File: config.mk
export PLATFORM = asap7
export DESIGN_NAME = shifter_seq
export DESIGN_NICKNAME = d
export VERILOG_FILES = /design/src/rtl/shifter_seq.sv
export SDC_FILE = /design/constraint.sdc
export NUM_CORES = 1
export LEC_CHECK = 0
export BUFFER_PORTS_ARGS = -buffer_cell BUFx2_ASAP7_75t_R
export CORE_ASPECT_RATIO = 1.25
export CORE_MARGIN = 1
export CORE_UTILIZATION = 45
export CORNER = BC
export DETAILED_ROUTE_END_ITERATION = 6
export PLACE_DENSITY = 0.69
export SLEW_MARGIN = 20
export SYNTH_ARGS = -nofsm -noshare
export SYNTH_HDL_FRONTEND = slang
export SYNTH_SLANG_ARGS = --single-unit
File: constraint.sdc
# times in ps, capacitances in fF
create_clock -name clk -period 343 [get_ports clk]
set_input_delay 34.3 -clock clk [delete_from_list [all_inputs] [get_ports clk]]
set_output_delay 34.3 -clock clk [all_outputs]
set_load 2 [all_outputs]
File: src/rtl/shifter_seq.sv
// ----------------------------------------------------------------------------
// shifter_seq: multi-cycle shift unit for the 16-bit datapath.
//
// Applies one single-position shift per clock, for a programmable amount
// of 0..2^AW-1 positions. The controller issues a start pulse while the
// unit is idle, watches busy, and takes the result when done pulses. The
// result and carry stay on sout/carry until the next accepted start.
//
// Op codes: 00 none, 01 left, 10 logical right, 11 arithmetic right.
//
// Optional build macro: SHIFTER_ROTATE_EN
//   defined   - op 00 with a nonzero amount rotates right, one position
//               per cycle, with the same latency as the other shifts.
//   undefined - op 00 passes the operand through for any amount and
//               finishes one edge after the start is accepted.
// ----------------------------------------------------------------------------
module shifter_seq #(
    parameter int W  = 16,
    parameter int AW = 4
) (
    input  logic          clk,
    input  logic          reset,
    input  logic          start,
    input  logic [W-1:0]  in,
    input  logic [1:0]    shift,
    input  logic [AW-1:0] amt,
    output logic [W-1:0]  sout,
    output logic          carry,
    output logic          busy,
    output logic          done
);

    typedef enum logic [1:0] {
        S_IDLE  = 2'd0,
        S_SHIFT = 2'd1,
        S_DONE  = 2'd2
    } state_t;

    localparam logic [1:0] OP_NONE = 2'b00;
    localparam logic [1:0] OP_LSL  = 2'b01;
    localparam logic [1:0] OP_LSR  = 2'b10;
    localparam logic [1:0] OP_ASR  = 2'b11;

`ifdef SHIFTER_ROTATE_EN
    localparam logic ROTATE_EN = 1'b1;
`else
    localparam logic ROTATE_EN = 1'b0;
`endif

    state_t        state_q;
    logic [W-1:0]  sout_q;
    logic          carry_q;
    logic [1:0]    op_q;
    logic [AW-1:0] cnt_q;
    logic          busy_q;
    logic          done_q;

    logic [W-1:0]  step_sout_d;
    logic          step_carry_d;
    logic          skip_shift;

    // One shift step applied to the current contents, selected by the
    // captured op code.
    always_comb begin
        // NOTE: every output of this block gets a default first so no path
        // leaves it unassigned, which would otherwise infer a latch.
        step_sout_d  = sout_q;
        step_carry_d = carry_q;
        case (op_q)
            OP_LSL: begin
                step_sout_d  = {sout_q[W-2:0], 1'b0};
                step_carry_d = sout_q[W-1];
            end
            OP_LSR: begin
                step_sout_d  = {1'b0, sout_q[W-1:1]};
                step_carry_d = sout_q[0];
            end
            OP_ASR: begin
                step_sout_d  = {sout_q[W-1], sout_q[W-1:1]};
                step_carry_d = sout_q[0];
            end
            default: begin
`ifdef SHIFTER_ROTATE_EN
                step_sout_d  = {sout_q[0], sout_q[W-1:1]};
                step_carry_d = sout_q[0];
`endif
            end
        endcase
    end

    // A start that needs no shifting goes straight to DONE.
    assign skip_shift = (amt == '0) || ((shift == OP_NONE) && !ROTATE_EN);

    // Control FSM plus datapath registers; busy/done are registered so no
    // input reaches an output combinationally.
    always_ff @(posedge clk or posedge reset) begin
        // NOTE: every state bit is cleared by the asynchronous reset so an
        // operation in flight is abandoned at once, with no clock needed.
        if (reset) begin
            state_q <= S_IDLE;
            sout_q  <= '0;
            carry_q <= 1'b0;
            op_q    <= OP_NONE;
            cnt_q   <= '0;
            busy_q  <= 1'b0;
            done_q  <= 1'b0;
        end else begin
            // NOTE: non-blocking assignments so every register samples the
            // values from before this edge, regardless of statement order.
            case (state_q)
                S_IDLE: begin
                    if (start) begin
                        sout_q  <= in;
                        op_q    <= shift;
                        cnt_q   <= amt;
                        carry_q <= 1'b0;
                        if (skip_shift) begin
                            state_q <= S_DONE;
                            done_q  <= 1'b1;
                        end else begin
                            state_q <= S_SHIFT;
                            busy_q  <= 1'b1;
                        end
                    end
                end
                S_SHIFT: begin
                    sout_q  <= step_sout_d;
                    carry_q <= step_carry_d;
                    cnt_q   <= cnt_q - AW'(1);
                    if (cnt_q == AW'(1)) begin
                        state_q <= S_DONE;
                        busy_q  <= 1'b0;
                        done_q  <= 1'b1;
                    end
                end
                S_DONE: begin
                    state_q <= S_IDLE;
                    done_q  <= 1'b0;
                end
                default: begin
                    state_q <= S_IDLE;
                    busy_q  <= 1'b0;
                    done_q  <= 1'b0;
                end
            endcase
        end
    end

    assign sout  = sout_q;
    assign carry = carry_q;
    assign busy  = busy_q;
    assign done  = done_q;

endmodule

# Word-level counts from Yosys, hierarchy flattened
# Index checks and enable logic that the tools add are counted.
dict set report word_totals {
  inputBits 25
  latchBits 0
  memories 0
  register_bits 27
  output_inout_bits 19
  elab_cells 58
  mem_bits_rw 0
  mem_bits_ro 0
}
dict set report op_classes {
  add_sub_neg 1
  mux 20
  n_mul 0
  shift 0
  n_bitwise 1
  reduce_logical 14
  n_eq_ne 14
  div_mod_pow 0
  n_lt_le_gt_ge 0
}
# operator n
set op_table {}
lappend op_table {{$pmux 16 s3} 1}
lappend op_table {{$pmux 16 s2} 1}
lappend op_table {{$mux 16} 1}
lappend op_table {{$ne 2x2->1 const B} 5}
lappend op_table {{$reduce_and 3->1} 3}
lappend op_table {{$pmux 4 s2} 1}
lappend op_table {{$reduce_and 4->1} 2}
lappend op_table {{$mux 1} 7}
lappend op_table {{$eq 2x2->1 const B} 3}
lappend op_table {{$mux 2} 3}
lappend op_table {{$pmux 1 s2} 3}
lappend op_table {{$reduce_and 2->1} 3}
lappend op_table {{$eq 2x1->1 const B} 2}
lappend op_table {{$eq 4x1->1 const B} 1}
lappend op_table {{$logic_not 2->1} 2}
lappend op_table {{$logic_not 4->1} 1}
lappend op_table {{$mux 4} 1}
lappend op_table {{$ne 4x1->1 const B} 1}
lappend op_table {{$pmux 2 s2} 1}
lappend op_table {{$sub 4x1->4 const B} 1}
lappend op_table {{$ne 3x1->1 const B} 1}
lappend op_table {{$ne 3x2->1 const B} 1}
lappend op_table {{$pmux 1 s3} 1}
lappend op_table {{$reduce_bool 2->1} 1}
lappend op_table {{other kinds (3)} 3}

# Longest topological paths before layout
# Gate-level depths: netlist (run 1).
dict set report logic_depth {
  ltp_word 5
  mapped_depth 7
  mapped_depth_nobuf 4
}

# Worst setup path after synthesis (run 1)
# Ideal clock, no wire load.
dict set report synth_path {
  path_type {reg2reg}
  startpoint {register state_q[0]}
  endpoint {register sout_q[11], in the netlist sout[11]}
  required_ps 328.4
  stages_incl_launch_ff 8
  period_less_slack_ps 159.1
  path_slack_ps 183.9
  t_arrival_ps 144.5
  setup_ps 14.6
  cell_sequence {DFFASRHQNx1 BUFx6f INVx6 OA21x2 BUFx6f NAND2x2 BUFx6f OA21x2}
}
dict set report synth_between {
  elab_chain_len 3
  elab_cells_between_ends 7
  classes_between {3 x eq/ne; 1 x mux; 3 x reduce/logical}
}
# element line
set synth_rtl {}
lappend synth_rtl {{start, declared} 50} ;# state_t state_q;
lappend synth_rtl {{start signal, assigned} 100} ;# state_q <= S_IDLE;
lappend synth_rtl {{start signal, assigned} 118} ;# state_q <= S_DONE;
lappend synth_rtl {{start signal, assigned} 121} ;# state_q <= S_SHIFT;
lappend synth_rtl {{$eq 2x1->1 / $logic_not 2->1 (equally long branches)} 110} ;# case (state_q)
lappend synth_rtl {{$ne 4x1->1 (no line) (tied with other cells)} -}
lappend synth_rtl {{$reduce_and 3->1 (no line)} -}
lappend synth_rtl {{end signal, assigned} 113} ;# sout_q <= in;
lappend synth_rtl {{end signal, assigned} 127} ;# sout_q <= step_sout_d;
lappend synth_rtl {{end, declared} 51} ;# logic [W-1:0] sout_q;
# Several ways; a longest one is shown, not always the timed one.
# A chain may end at the register's enable or synchronous reset.

# Worst setup path after layout (run 1)
dict set report layout_path {
  startpoint {register state_q[0]}
  endpoint {register sout_q[14], in the netlist sout[14]}
}
# Same word-level chain as after synthesis.

==> impl_results.md, run 1 <==
- Outcome: completed
- Crit Reg-Reg Startpoint: state_q[0]
- Die W: approximately 9 µm
- Asr flop ratio synth: 100%
- Sequential area share after synthesis: between 30% and 40%
- Crit path required time: 369 ps
- Reg-to-Reg End: sout[14]
- DRC: 0
- Hold/Removal Path Class: in -> reg
- Critical path launch point type: flip-flop
- Die ar.: about 94 µm²
- TritonCTS Sinks: 27
- Vias: 2146
- Hold path cells: 2
- Pwr dens: about 29000 mW/mm²
- Nets: ~300
- Most frequent cell after synthesis: AO21x1
- Setup Buffers After CTS: 0
- Setup Total Neg Slack: 0 ps
- Initial DRC Count: 37
- WL/cell: around 1.8 µm
- Syn avg cell area: 0.128 µm²
- Synth area leader: DFFASRHQNx1
- PnR Total Power: roughly 930 µW
- Number of I/O pins: 44
- Peak VDD IR: about 4.1 mV
- Final core area utilization: 55.4%
- Number of global-route vias before repair: between 2k and 2.5k
- Synthesis warning total: 1
- Share of layout cells above drive strength 1: between 30% and 40%
- Min Tclk post-route: 214 ps
- Final Slew Violations: 0
- Layout area overhead: 19.2%
- I/O Buffers: between 40 and 50
- WS Path Type: reg -> reg
- GRT Residual Overflow: 0
- Worst slew pin tran: roughly 170 ps
- Flops & latches, synth: 27
- Clk buf depth: 2
- Tot GR Track Use: around 8%
- # fillers: about 340
- LEAKAGE: about 14 nW
- Post-synth top cells: AO21x1, OA21x2, DFFASRHQNx1, INVx1, NOR2x1
- Drt total wl: slightly below 600 µm
- Crit path setup slack, layout: roughly 130 ps
- RSZ-0062 raised after global routing: no
- CTS buffer count: 3
- Placer congestion estimate: 0.537
- Hold_sp: shift[0]
- Largest net degree at the start of global routing: 33
- Fin crit share: between 60% and 70%
- Synth area leaders: DFFASRHQNx1, AO21x1, OA21x2, NOR2x1, INVx1
- Post-CTS Hold Fix Bufs: 0
- CTS tree: built
- Crit path DAT: between 200 and 250 ps
- Top_reg_cell synth: DFFASRHQNx1
- Reg2Reg Depth: 4
- # setup viols final: 0
- Cells after Synth: 209
- Critical path origin: state_q[0]
- ANT nets after route: 0
- CORE AREA: ~57 µm²
- First-pass GRT wire length: between 900 and 1000 µm
- Placed wire-length estimate: between 400 and 500 µm
- Initial Util: a little under half
- Hold Worst Slack: 10.4 ps
- Cell area after synthesis: ~27 µm²
- Slew margin rel.: between 40% and 50%
- Worst Path Max Fanout: 19
- Worst Hold Endpoint: op_q[0]
- Post-CTS sizing: 0
- Max Cap Violations: 0
- H-tree levels: 1
- Rows: 31
- Clock Skew: 3.57 ps
- Vias/cell: 6.46
- Die height: 10.6 µm
- Final Hold Violating Endpoints: 0
- Setup slack, reg-to-reg: 129 ps
- Drt pass-1 iters: 3
- Top cell type's share of synthesized area: between 30% and 40%
- Place WS: between 100 and 150 ps
- Number of distinct library cells after synthesis: 31
- N_diodes: 0
- Fmax: between 4 and 5 GHz
- Worst Setup End Kind: flip-flop
- Clk Latency, worst-skew pair: between 30 and 40 ps
- Clock slew at reported path FFs: ~34 ps
- Root Driver: BUFx2
-- layout make-up --
type,instances,area [µm²],area share (%)
multi-input cells,138,13.6,42.7
flip-flops and latches,27,10.2,32.2
repair buffers,45,3.31,10.4
well taps,62,1.81,5.68
inverters,29,1.40,4.40
tie cells,27,1.18,3.71
clock buffers,4,0.292,0.917
-- per-stage QoR --
step / std cells / cell area (µm²)
floorplan: 235 / 27.8
global placement: 328 / 31.5
detailed placement: 328 / 31.5
CTS: 332 / 31.8
global route: 332 / 31.8
finish: 332 / 31.8
-- metal layers --
layer  global-route usage [%]  wire [µm]  part of all wire [%]
M7                          0          0                     0
M6                          0          0                     0
M5                       2.33         20                   3.4
M4                       2.03         58                   9.7
M3                       18.1        315                    53
M2                       16.3        203                    34
-- cells in the final DEF (no fill, tap or decap), drive strengths merged --
master	n
AOI211	1
AO22	4
OR3	2
NOR2	17
AOI21	2
OA22	1
OAI21	3
OR4	2
NAND2	5
XNOR2	1
BUF	49
AO221	4
AND2	2
TIEHI	27
AND3	4
OA21	33
AND4	3
OR2	1
INV	29
AO32	1
AO21	49
DFFASRHQN	27
OA211	3
-- worst max path at each step --
stage | slack, ps | to
finish | 129 | sout[14]
global route | 122 | sout[14]
CTS | 132 | sout[11]
detailed placement | 135 | carry
global placement | 140 | carry
floorplan | 184 | sout[11]
-- registers in the layout, indices dropped and copies added, names as in the netlist --
register,flops
busy,1
carry,1
sout,16
state_q,2
cnt_q,4
op_q,2
done,1
-- where the power goes --
group	switching [mW]	total [mW]	internal [mW]
Sequential	0.0639	0.279	0.215
Clock	0.0363	0.0521	0.0157
Combinational	0.297	0.596	0.299
Total	0.397	0.927	0.530
-- worst max-delay path, stage by stage, from the launching register on --
cell and delay, ps:
DFFASRHQNx1 81, INVx6 14, OA21x2 38, NAND2x2 37
OA21x2 25
-- cell families after synthesis --
kind of cell,Yosys count,synth area share (%)
other,1,0.164
buffers and inverters,43,10.6
XOR/XNOR,1,0.601
flip-flops,27,38.3
AND/OR/NAND/NOR,36,12.3
AO/OA/AOI/OAI,101,38.0
(Power assumes the default switching activity.)
==> inputs of run 2 (changes only) <==
Clock period 343 ps to 210 ps, I/O delays scaled along.
==> run 2 against run 1 <==
Effect of this change: clock power increased by 69%; largest power group unchanged; die area is the same; largest cell class unchanged; sequential share of layout area is 0.55 points lower; worst setup slack got worse by 110 ps; clock skew is 0.46 ps higher; critical path type unchanged; critical endpoint is now carry.
==> impl_results.md, run 2 (synthesized netlist as in run 1, its figures left out) <==
- Largest net degree at the start of global routing: 33 (unchanged)
- Stages on the worst setup path: 3 (was 4)
- Placer congestion estimate: 0.534 (was 0.537)
- Final core area utilization: 56.4% (was 55.4%)
- Share of layout cells above drive strength 1: 36.6% (was 35.2%)
- CP bufs+invs: 0 (was 1)
- Max Cap Violations: 0 (unchanged)
- Max reg flops: 16 (unchanged)
- Worst Path Max Fanout: 16 (was 19)
- LEAKAGE: 14.4 nW (was 14.0 nW)
- Rows: 31 (unchanged)
- WS Path Type: reg -> reg (unchanged)
- First-pass GRT wire length: 952 µm (was 967 µm)
- Number of global-route vias before repair: 2100 (was 2090)
- I/O Buffers: 43 (unchanged)
- Number of I/O pins: 44 (unchanged)
- Initial Util: 46.5% (unchanged)
- Root Driver: BUFx2 (unchanged)
- Crit path to: carry (was sout[14])
- # setup viols final: 0 (unchanged)
- # fillers: 336 (was 339)
- H-tree levels: 1 (unchanged)
- Most frequent cells in the layout: AO21x1, BUFx2, OA21x2, DFFASRHQNx1, TIEHIx1 (unchanged)
- Layout area overhead: 21.2% (was 19.2%)
- Vias: 2101 (was 2146)
- Pwr dens: 46900 mW/mm² (was 29100 mW/mm²)
- Hold/Removal Path Class: in -> async (was in -> reg)
- TritonCTS Sinks: 27 (unchanged)
- Reg-to-Reg End: carry (was sout[14])
- Drt pass-1 iters: 3 (unchanged)
- Fin crit share: 90.1% (was 62.4%)
- CTS buffer count: 3 (unchanged)
- Clk Latency, worst-skew pair: 40 ps (was 38 ps)
- CP max-delay cell: DFFASRHQNx1 (unchanged)
- RSZ-0062 raised after global routing: no (unchanged)
- Initial DRC Count: 54 (was 37)
- Post-CTS sizing: 0 (unchanged)
- Crit path required time: 236 ps (was 369 ps)
- Worst slew pin tran: 76.7 ps (was 171 ps)
- Clk buf depth: 2 (unchanged)
- Hold Worst Slack: 1.86 ps (was 10.4 ps)
- Vias/cell: 6.22 (was 6.46)
- Setup slack, reg-to-reg: 21 ps (was 129 ps)
- Peak VDD IR: 7.59 mV (was 4.12 mV)
- Tot GR Track Use: 7.79% (was 8.03%)
- Crit path setup slack, layout: 20.8 ps (was 129 ps)
- Drt total wl: 569 µm (was 597 µm)
- Clock slew at reported path FFs: 36 ps (was 34 ps)
- Die ar.: 94.3 µm² (unchanged)
- CORE AREA: 57.4 µm² (unchanged)
- Min Tclk post-route: 189 ps (was 214 ps)
- Place WS: 27.7 ps (was 135 ps)
- ANT nets after route: 0 (unchanged)
- DRC: 0 (unchanged)
- CP cell instances: OR3x2, NAND2x2, AO32x1 (was INVx6, OA21x2, NAND2x2, OA21x2)
- Delay of the slowest critical-path stage: 65 ps (was 81 ps)
- Die height: 10.6 µm (unchanged)
- Nets: 302 (was 296)
- Slew margin rel.: 76.0% (was 46.5%)
- CTS tree: built (unchanged)
- Final Hold Violating Endpoints: 0 (unchanged)
- Crit Reg-Reg Startpoint: state_q[0] (unchanged)
- Outcome: completed (unchanged)
- N_diodes: 0 (unchanged)
- Placed wire-length estimate: 438 µm (about the same)
- Critical path launch point type: flip-flop (unchanged)
- Clock Skew: 4.03 ps (was 3.57 ps)
- Worst Setup End Kind: flip-flop (unchanged)
- Setup Total Neg Slack: 0 ps (unchanged)
- WL/cell: 1.68 µm (was 1.80 µm)
- Kind of cell adding the most delay to the critical path: simple AND/OR/NAND/NOR gates (was flip-flops)
- Crit path DAT: 215 ps (was 240 ps)
- GRT Residual Overflow: 0 (unchanged)
- Die W: 8.89 µm (unchanged)
- Final Slew Violations: 0 (unchanged)
- Critical path origin: state_q[0] (unchanged)
- Fmax: 5.29 GHz (was 4.67 GHz)
- Reg2Reg Depth: 3 (was 4)
run 2: changes by cell type in the layout (fill, tap and decap cells not counted), sizes merged:
cell / delta
INV: +1
BUF: +5
run 2: tightest hold or removal path, delay by kind of cell:
| kind | cells | cell delay [ps] |
|---|---|---|
| buffers and inverters | 3 | 51 |
run 2: what timing repair did:
action | 4_1_cts | 5_1_grt
hold buffers | 3 | 0
setup buffers | 0 | 0
hold endpoints to repair | 14 | 0
run 2: worst min-delay path by stage:
stage                  start          to  slack [ps]  cells past startpoint
finish                 reset    sout[15]           2                      3
global route           reset    sout[15]           3                      3
CTS                    reset    sout[15]           3                      3
detailed placement     reset    sout[15]          38                      2
global placement       reset    sout[15]          37                      2
floorplan           shift[0]  state_q[0]          26                      2
run 2: stage by stage:
stage                     cell area (µm²)  cells  power, mW
final                                32.4    338       1.52
after global routing                 32.4    338       1.58
after global placement               31.8    331       1.43
after CTS                            32.4    338       1.53
after floorplan                      27.8    235       1.32
after detailed placement             31.8    331       1.44
run 2: final cells by class:
cell class                      instances  area, µm²  area share, %
Clock inverter                          1     0.0875          0.270
Tie cell                               27       1.18           3.65
Clock buffer                            3      0.219          0.676
Timing Repair Buffer                   51       3.85           11.9
Inverter                               29       1.40           4.32
Multi-Input combinational cell        138       13.6           42.0
Sequential cell                        27       10.2           31.6
Tap cell                               62       1.81           5.59
run 2: routing by layer:
| layer | GRT usage, % | up-vias | routed length, µm |
|---|---|---|---|
| M7 | 0 | - | 0 |
| M6 | 0 | 0 | 0 |
| M5 | 2.51 | 0 | 22 |
| M4 | 2.26 | 23 | 52 |
| M3 | 16.9 | 112 | 293 |
| M2 | 16.1 | 1141 | 201 |
| M1 | - | 825 | - |
run 2: report_power, final:
part	internal (mW)	switching (mW)
combinational	0.498	0.486
sequential	0.351	0.0959
clock	0.0233	0.0647
==> inputs of run 3 (changes only) <==
Settings changed: HOLD_SLACK_MARGIN set to 12.0.
==> run 3 against run 2 <==
Effect of this change: sequential power about the same; final area is 2.0% higher; fmax decreased by 0.72%; via count up 1.1%; clock skew fell by 0.14 ps; first-iteration DRC count is 1.9% higher; clock power about the same; worst setup slack got worse by 1.4 ps; non-clock buffer count grew 9; flip-flop and latch count did not move.
==> impl_results.md, run 3 (synthesized netlist as in run 1, its figures left out) <==
- ANT nets after route: 0 (unchanged)
- Max Cap Violations: 0 (unchanged)
- Clock slew at reported path FFs: 36 ps (about the same)
- I/O Buffers: 43 (unchanged)
- Critical path launch point type: flip-flop (unchanged)
- N_diodes: 0 (unchanged)
- # setup viols final: 0 (unchanged)
- Die ar.: 94.3 µm² (unchanged)
- CORE AREA: 57.4 µm² (unchanged)
- Final Hold Violating Endpoints: 0 (unchanged)
- Number of I/O pins: 44 (unchanged)
- CTS buffer count: 3 (unchanged)
- Place WS: 27.7 ps (unchanged)
- Post-CTS sizing: 0 (unchanged)
- Die height: 10.6 µm (unchanged)
- Largest net degree at the start of global routing: 33 (unchanged)
- Hold Worst Slack: 13.2 ps (was 1.86 ps)
- Drt pass-1 iters: 3 (unchanged)
- Outcome: completed (unchanged)
- LEAKAGE: 14.8 nW (was 14.4 nW)
- Max reg flops: 16 (unchanged)
- Clk Latency, worst-skew pair: 39 ps (was 40 ps)
- Peak VDD IR: 7.60 mV (was 7.59 mV)
- Root Driver: BUFx2 (unchanged)
- Vias/cell: 6.12 (was 6.22)
- Drt total wl: 579 µm (was 569 µm)
- Clock Skew: 3.89 ps (was 4.03 ps)
- Vias: 2125 (was 2101)
- Tot GR Track Use: 7.93% (was 7.79%)
- Worst Path Max Fanout: 16 (unchanged)
- Number of global-route vias before repair: 2158 (was 2100)
- Initial Util: 46.5% (unchanged)
- Most common cell after layout, fill and taps aside: BUFx2
- Worst slew pin tran: 76.6 ps (was 76.7 ps)
- Most frequent cells in the layout: BUFx2, AO21x1, OA21x2, DFFASRHQNx1, TIEHIx1 (was AO21x1, BUFx2, OA21x2, DFFASRHQNx1, TIEHIx1)
- Clk buf depth: 2 (unchanged)
- Rows: 31 (unchanged)
- First-pass GRT wire length: 972 µm (was 952 µm)
- Crit path required time: 236 ps (about the same)
- Layout area overhead: 23.7% (was 21.2%)
- H-tree levels: 1 (unchanged)
- Crit path DAT: 217 ps (was 215 ps)
- RSZ-0062 raised after global routing: no (unchanged)
- WL/cell: 1.67 µm (was 1.68 µm)
- Placer congestion estimate: 0.534 (unchanged)
- Reg2Reg Depth: 3 (unchanged)
- Cells after DPL: 331 (unchanged)
- Setup Buffers After CTS: 0 (unchanged)
- Setup Total Neg Slack: 0 ps (unchanged)
- TritonCTS Sinks: 27 (unchanged)
- Slew margin rel.: 76.1% (was 76.0%)
- Post-CTS Hold Fix Bufs: 12 (was 3)
- Die W: 8.89 µm (unchanged)
- Share of layout cells above drive strength 1: 38.6% (was 36.6%)
- Fmax: 5.25 GHz (was 5.29 GHz)
- GRT Residual Overflow: 0 (unchanged)
- Fin crit share: 90.7% (was 90.1%)
- Hold/Removal Path Class: in -> async (unchanged)
- Placed wire-length estimate: 438 µm (unchanged)
- Pwr dens: 46100 mW/mm² (was 46900 mW/mm²)
- # fillers: 339 (was 336)
- Crit path setup slack, layout: 19.5 ps (was 20.8 ps)
- CTS tree: built (unchanged)
- Min Tclk post-route: 191 ps (was 189 ps)
- Initial DRC Count: 55 (was 54)
- Non-Filler Instances: 347 (was 338)
- WS Path Type: reg -> reg (unchanged)
- Final Slew Violations: 0 (unchanged)
- Worst Setup End Kind: flip-flop (unchanged)
- Nets: 311 (was 302)
- DRC: 0 (unchanged)
==> run 3: changes by cell type in the layout (fill, tap and decap cells not counted), sizes merged <==
cell | previous run | this run
BUF | 54 | 63
==> run 3: layout make-up <==
| type | count | area [µm²] | share of cell area (%) |
|---|---|---|---|
| tie | 27 | 1.18 | 3.58 |
| tap | 62 | 1.81 | 5.47 |
| clock buffer | 3 | 0.219 | 0.662 |
| inverter | 29 | 1.40 | 4.24 |
| clock inverter | 1 | 0.0875 | 0.265 |
| multi-input combinational | 138 | 13.6 | 41.1 |
| sequential | 27 | 10.2 | 31.0 |
| timing repair buffer | 60 | 4.51 | 13.6 |
==> run 3: worst paths after layout <==
check                           slack, ps        to       start
worst max-delay path                   19     carry  state_q[0]
worst min register to register         40   sout[0]     sout[0]
worst min-delay path                   13  sout[15]       reset
min in group clk                       14   sout[8]       in[8]
max in group asynchronous             140     carry       reset
worst max register to register         19     carry  state_q[0]
==> run 3: critical path, stage by stage (launching register included) <==
cell	delay [ps]
DFFASRHQNx1	65
OR3x2	49
NAND2x2	33
AO32x1	26
==> run 3: power by group <==
part           total, mW  switching (mW)  internal (mW)  leakage (nW)
clock network     0.0882          0.0649         0.0233         0.196
logic              0.988           0.487          0.501          11.4
registers          0.447          0.0958          0.351          3.22
total               1.52           0.648          0.875          14.8
==> run 3: per-stage QoR <==
stage	utilization (%)	instance area, µm²	total power, mW
after floorplan	-	27.8	1.32
after global placement	55.5	31.8	1.43
after detailed placement	55.5	31.8	1.44
after CTS	57.5	33.0	1.53
after global routing	57.5	33.0	1.58
final	57.5	33.0	1.52
==> run 3: layer usage <==
layer  share of wire [%]  up-vias  global-route usage [%]  wire (µm)
M1                     -      843                       -          -
M2                    35     1153                    16.2        205
M3                    52      102                    17.5        299
M4                   8.5       27                    2.08         49
M5                   4.0        0                    2.60         23
M6                     0        0                       0          0
M7                     0        -                       0          0
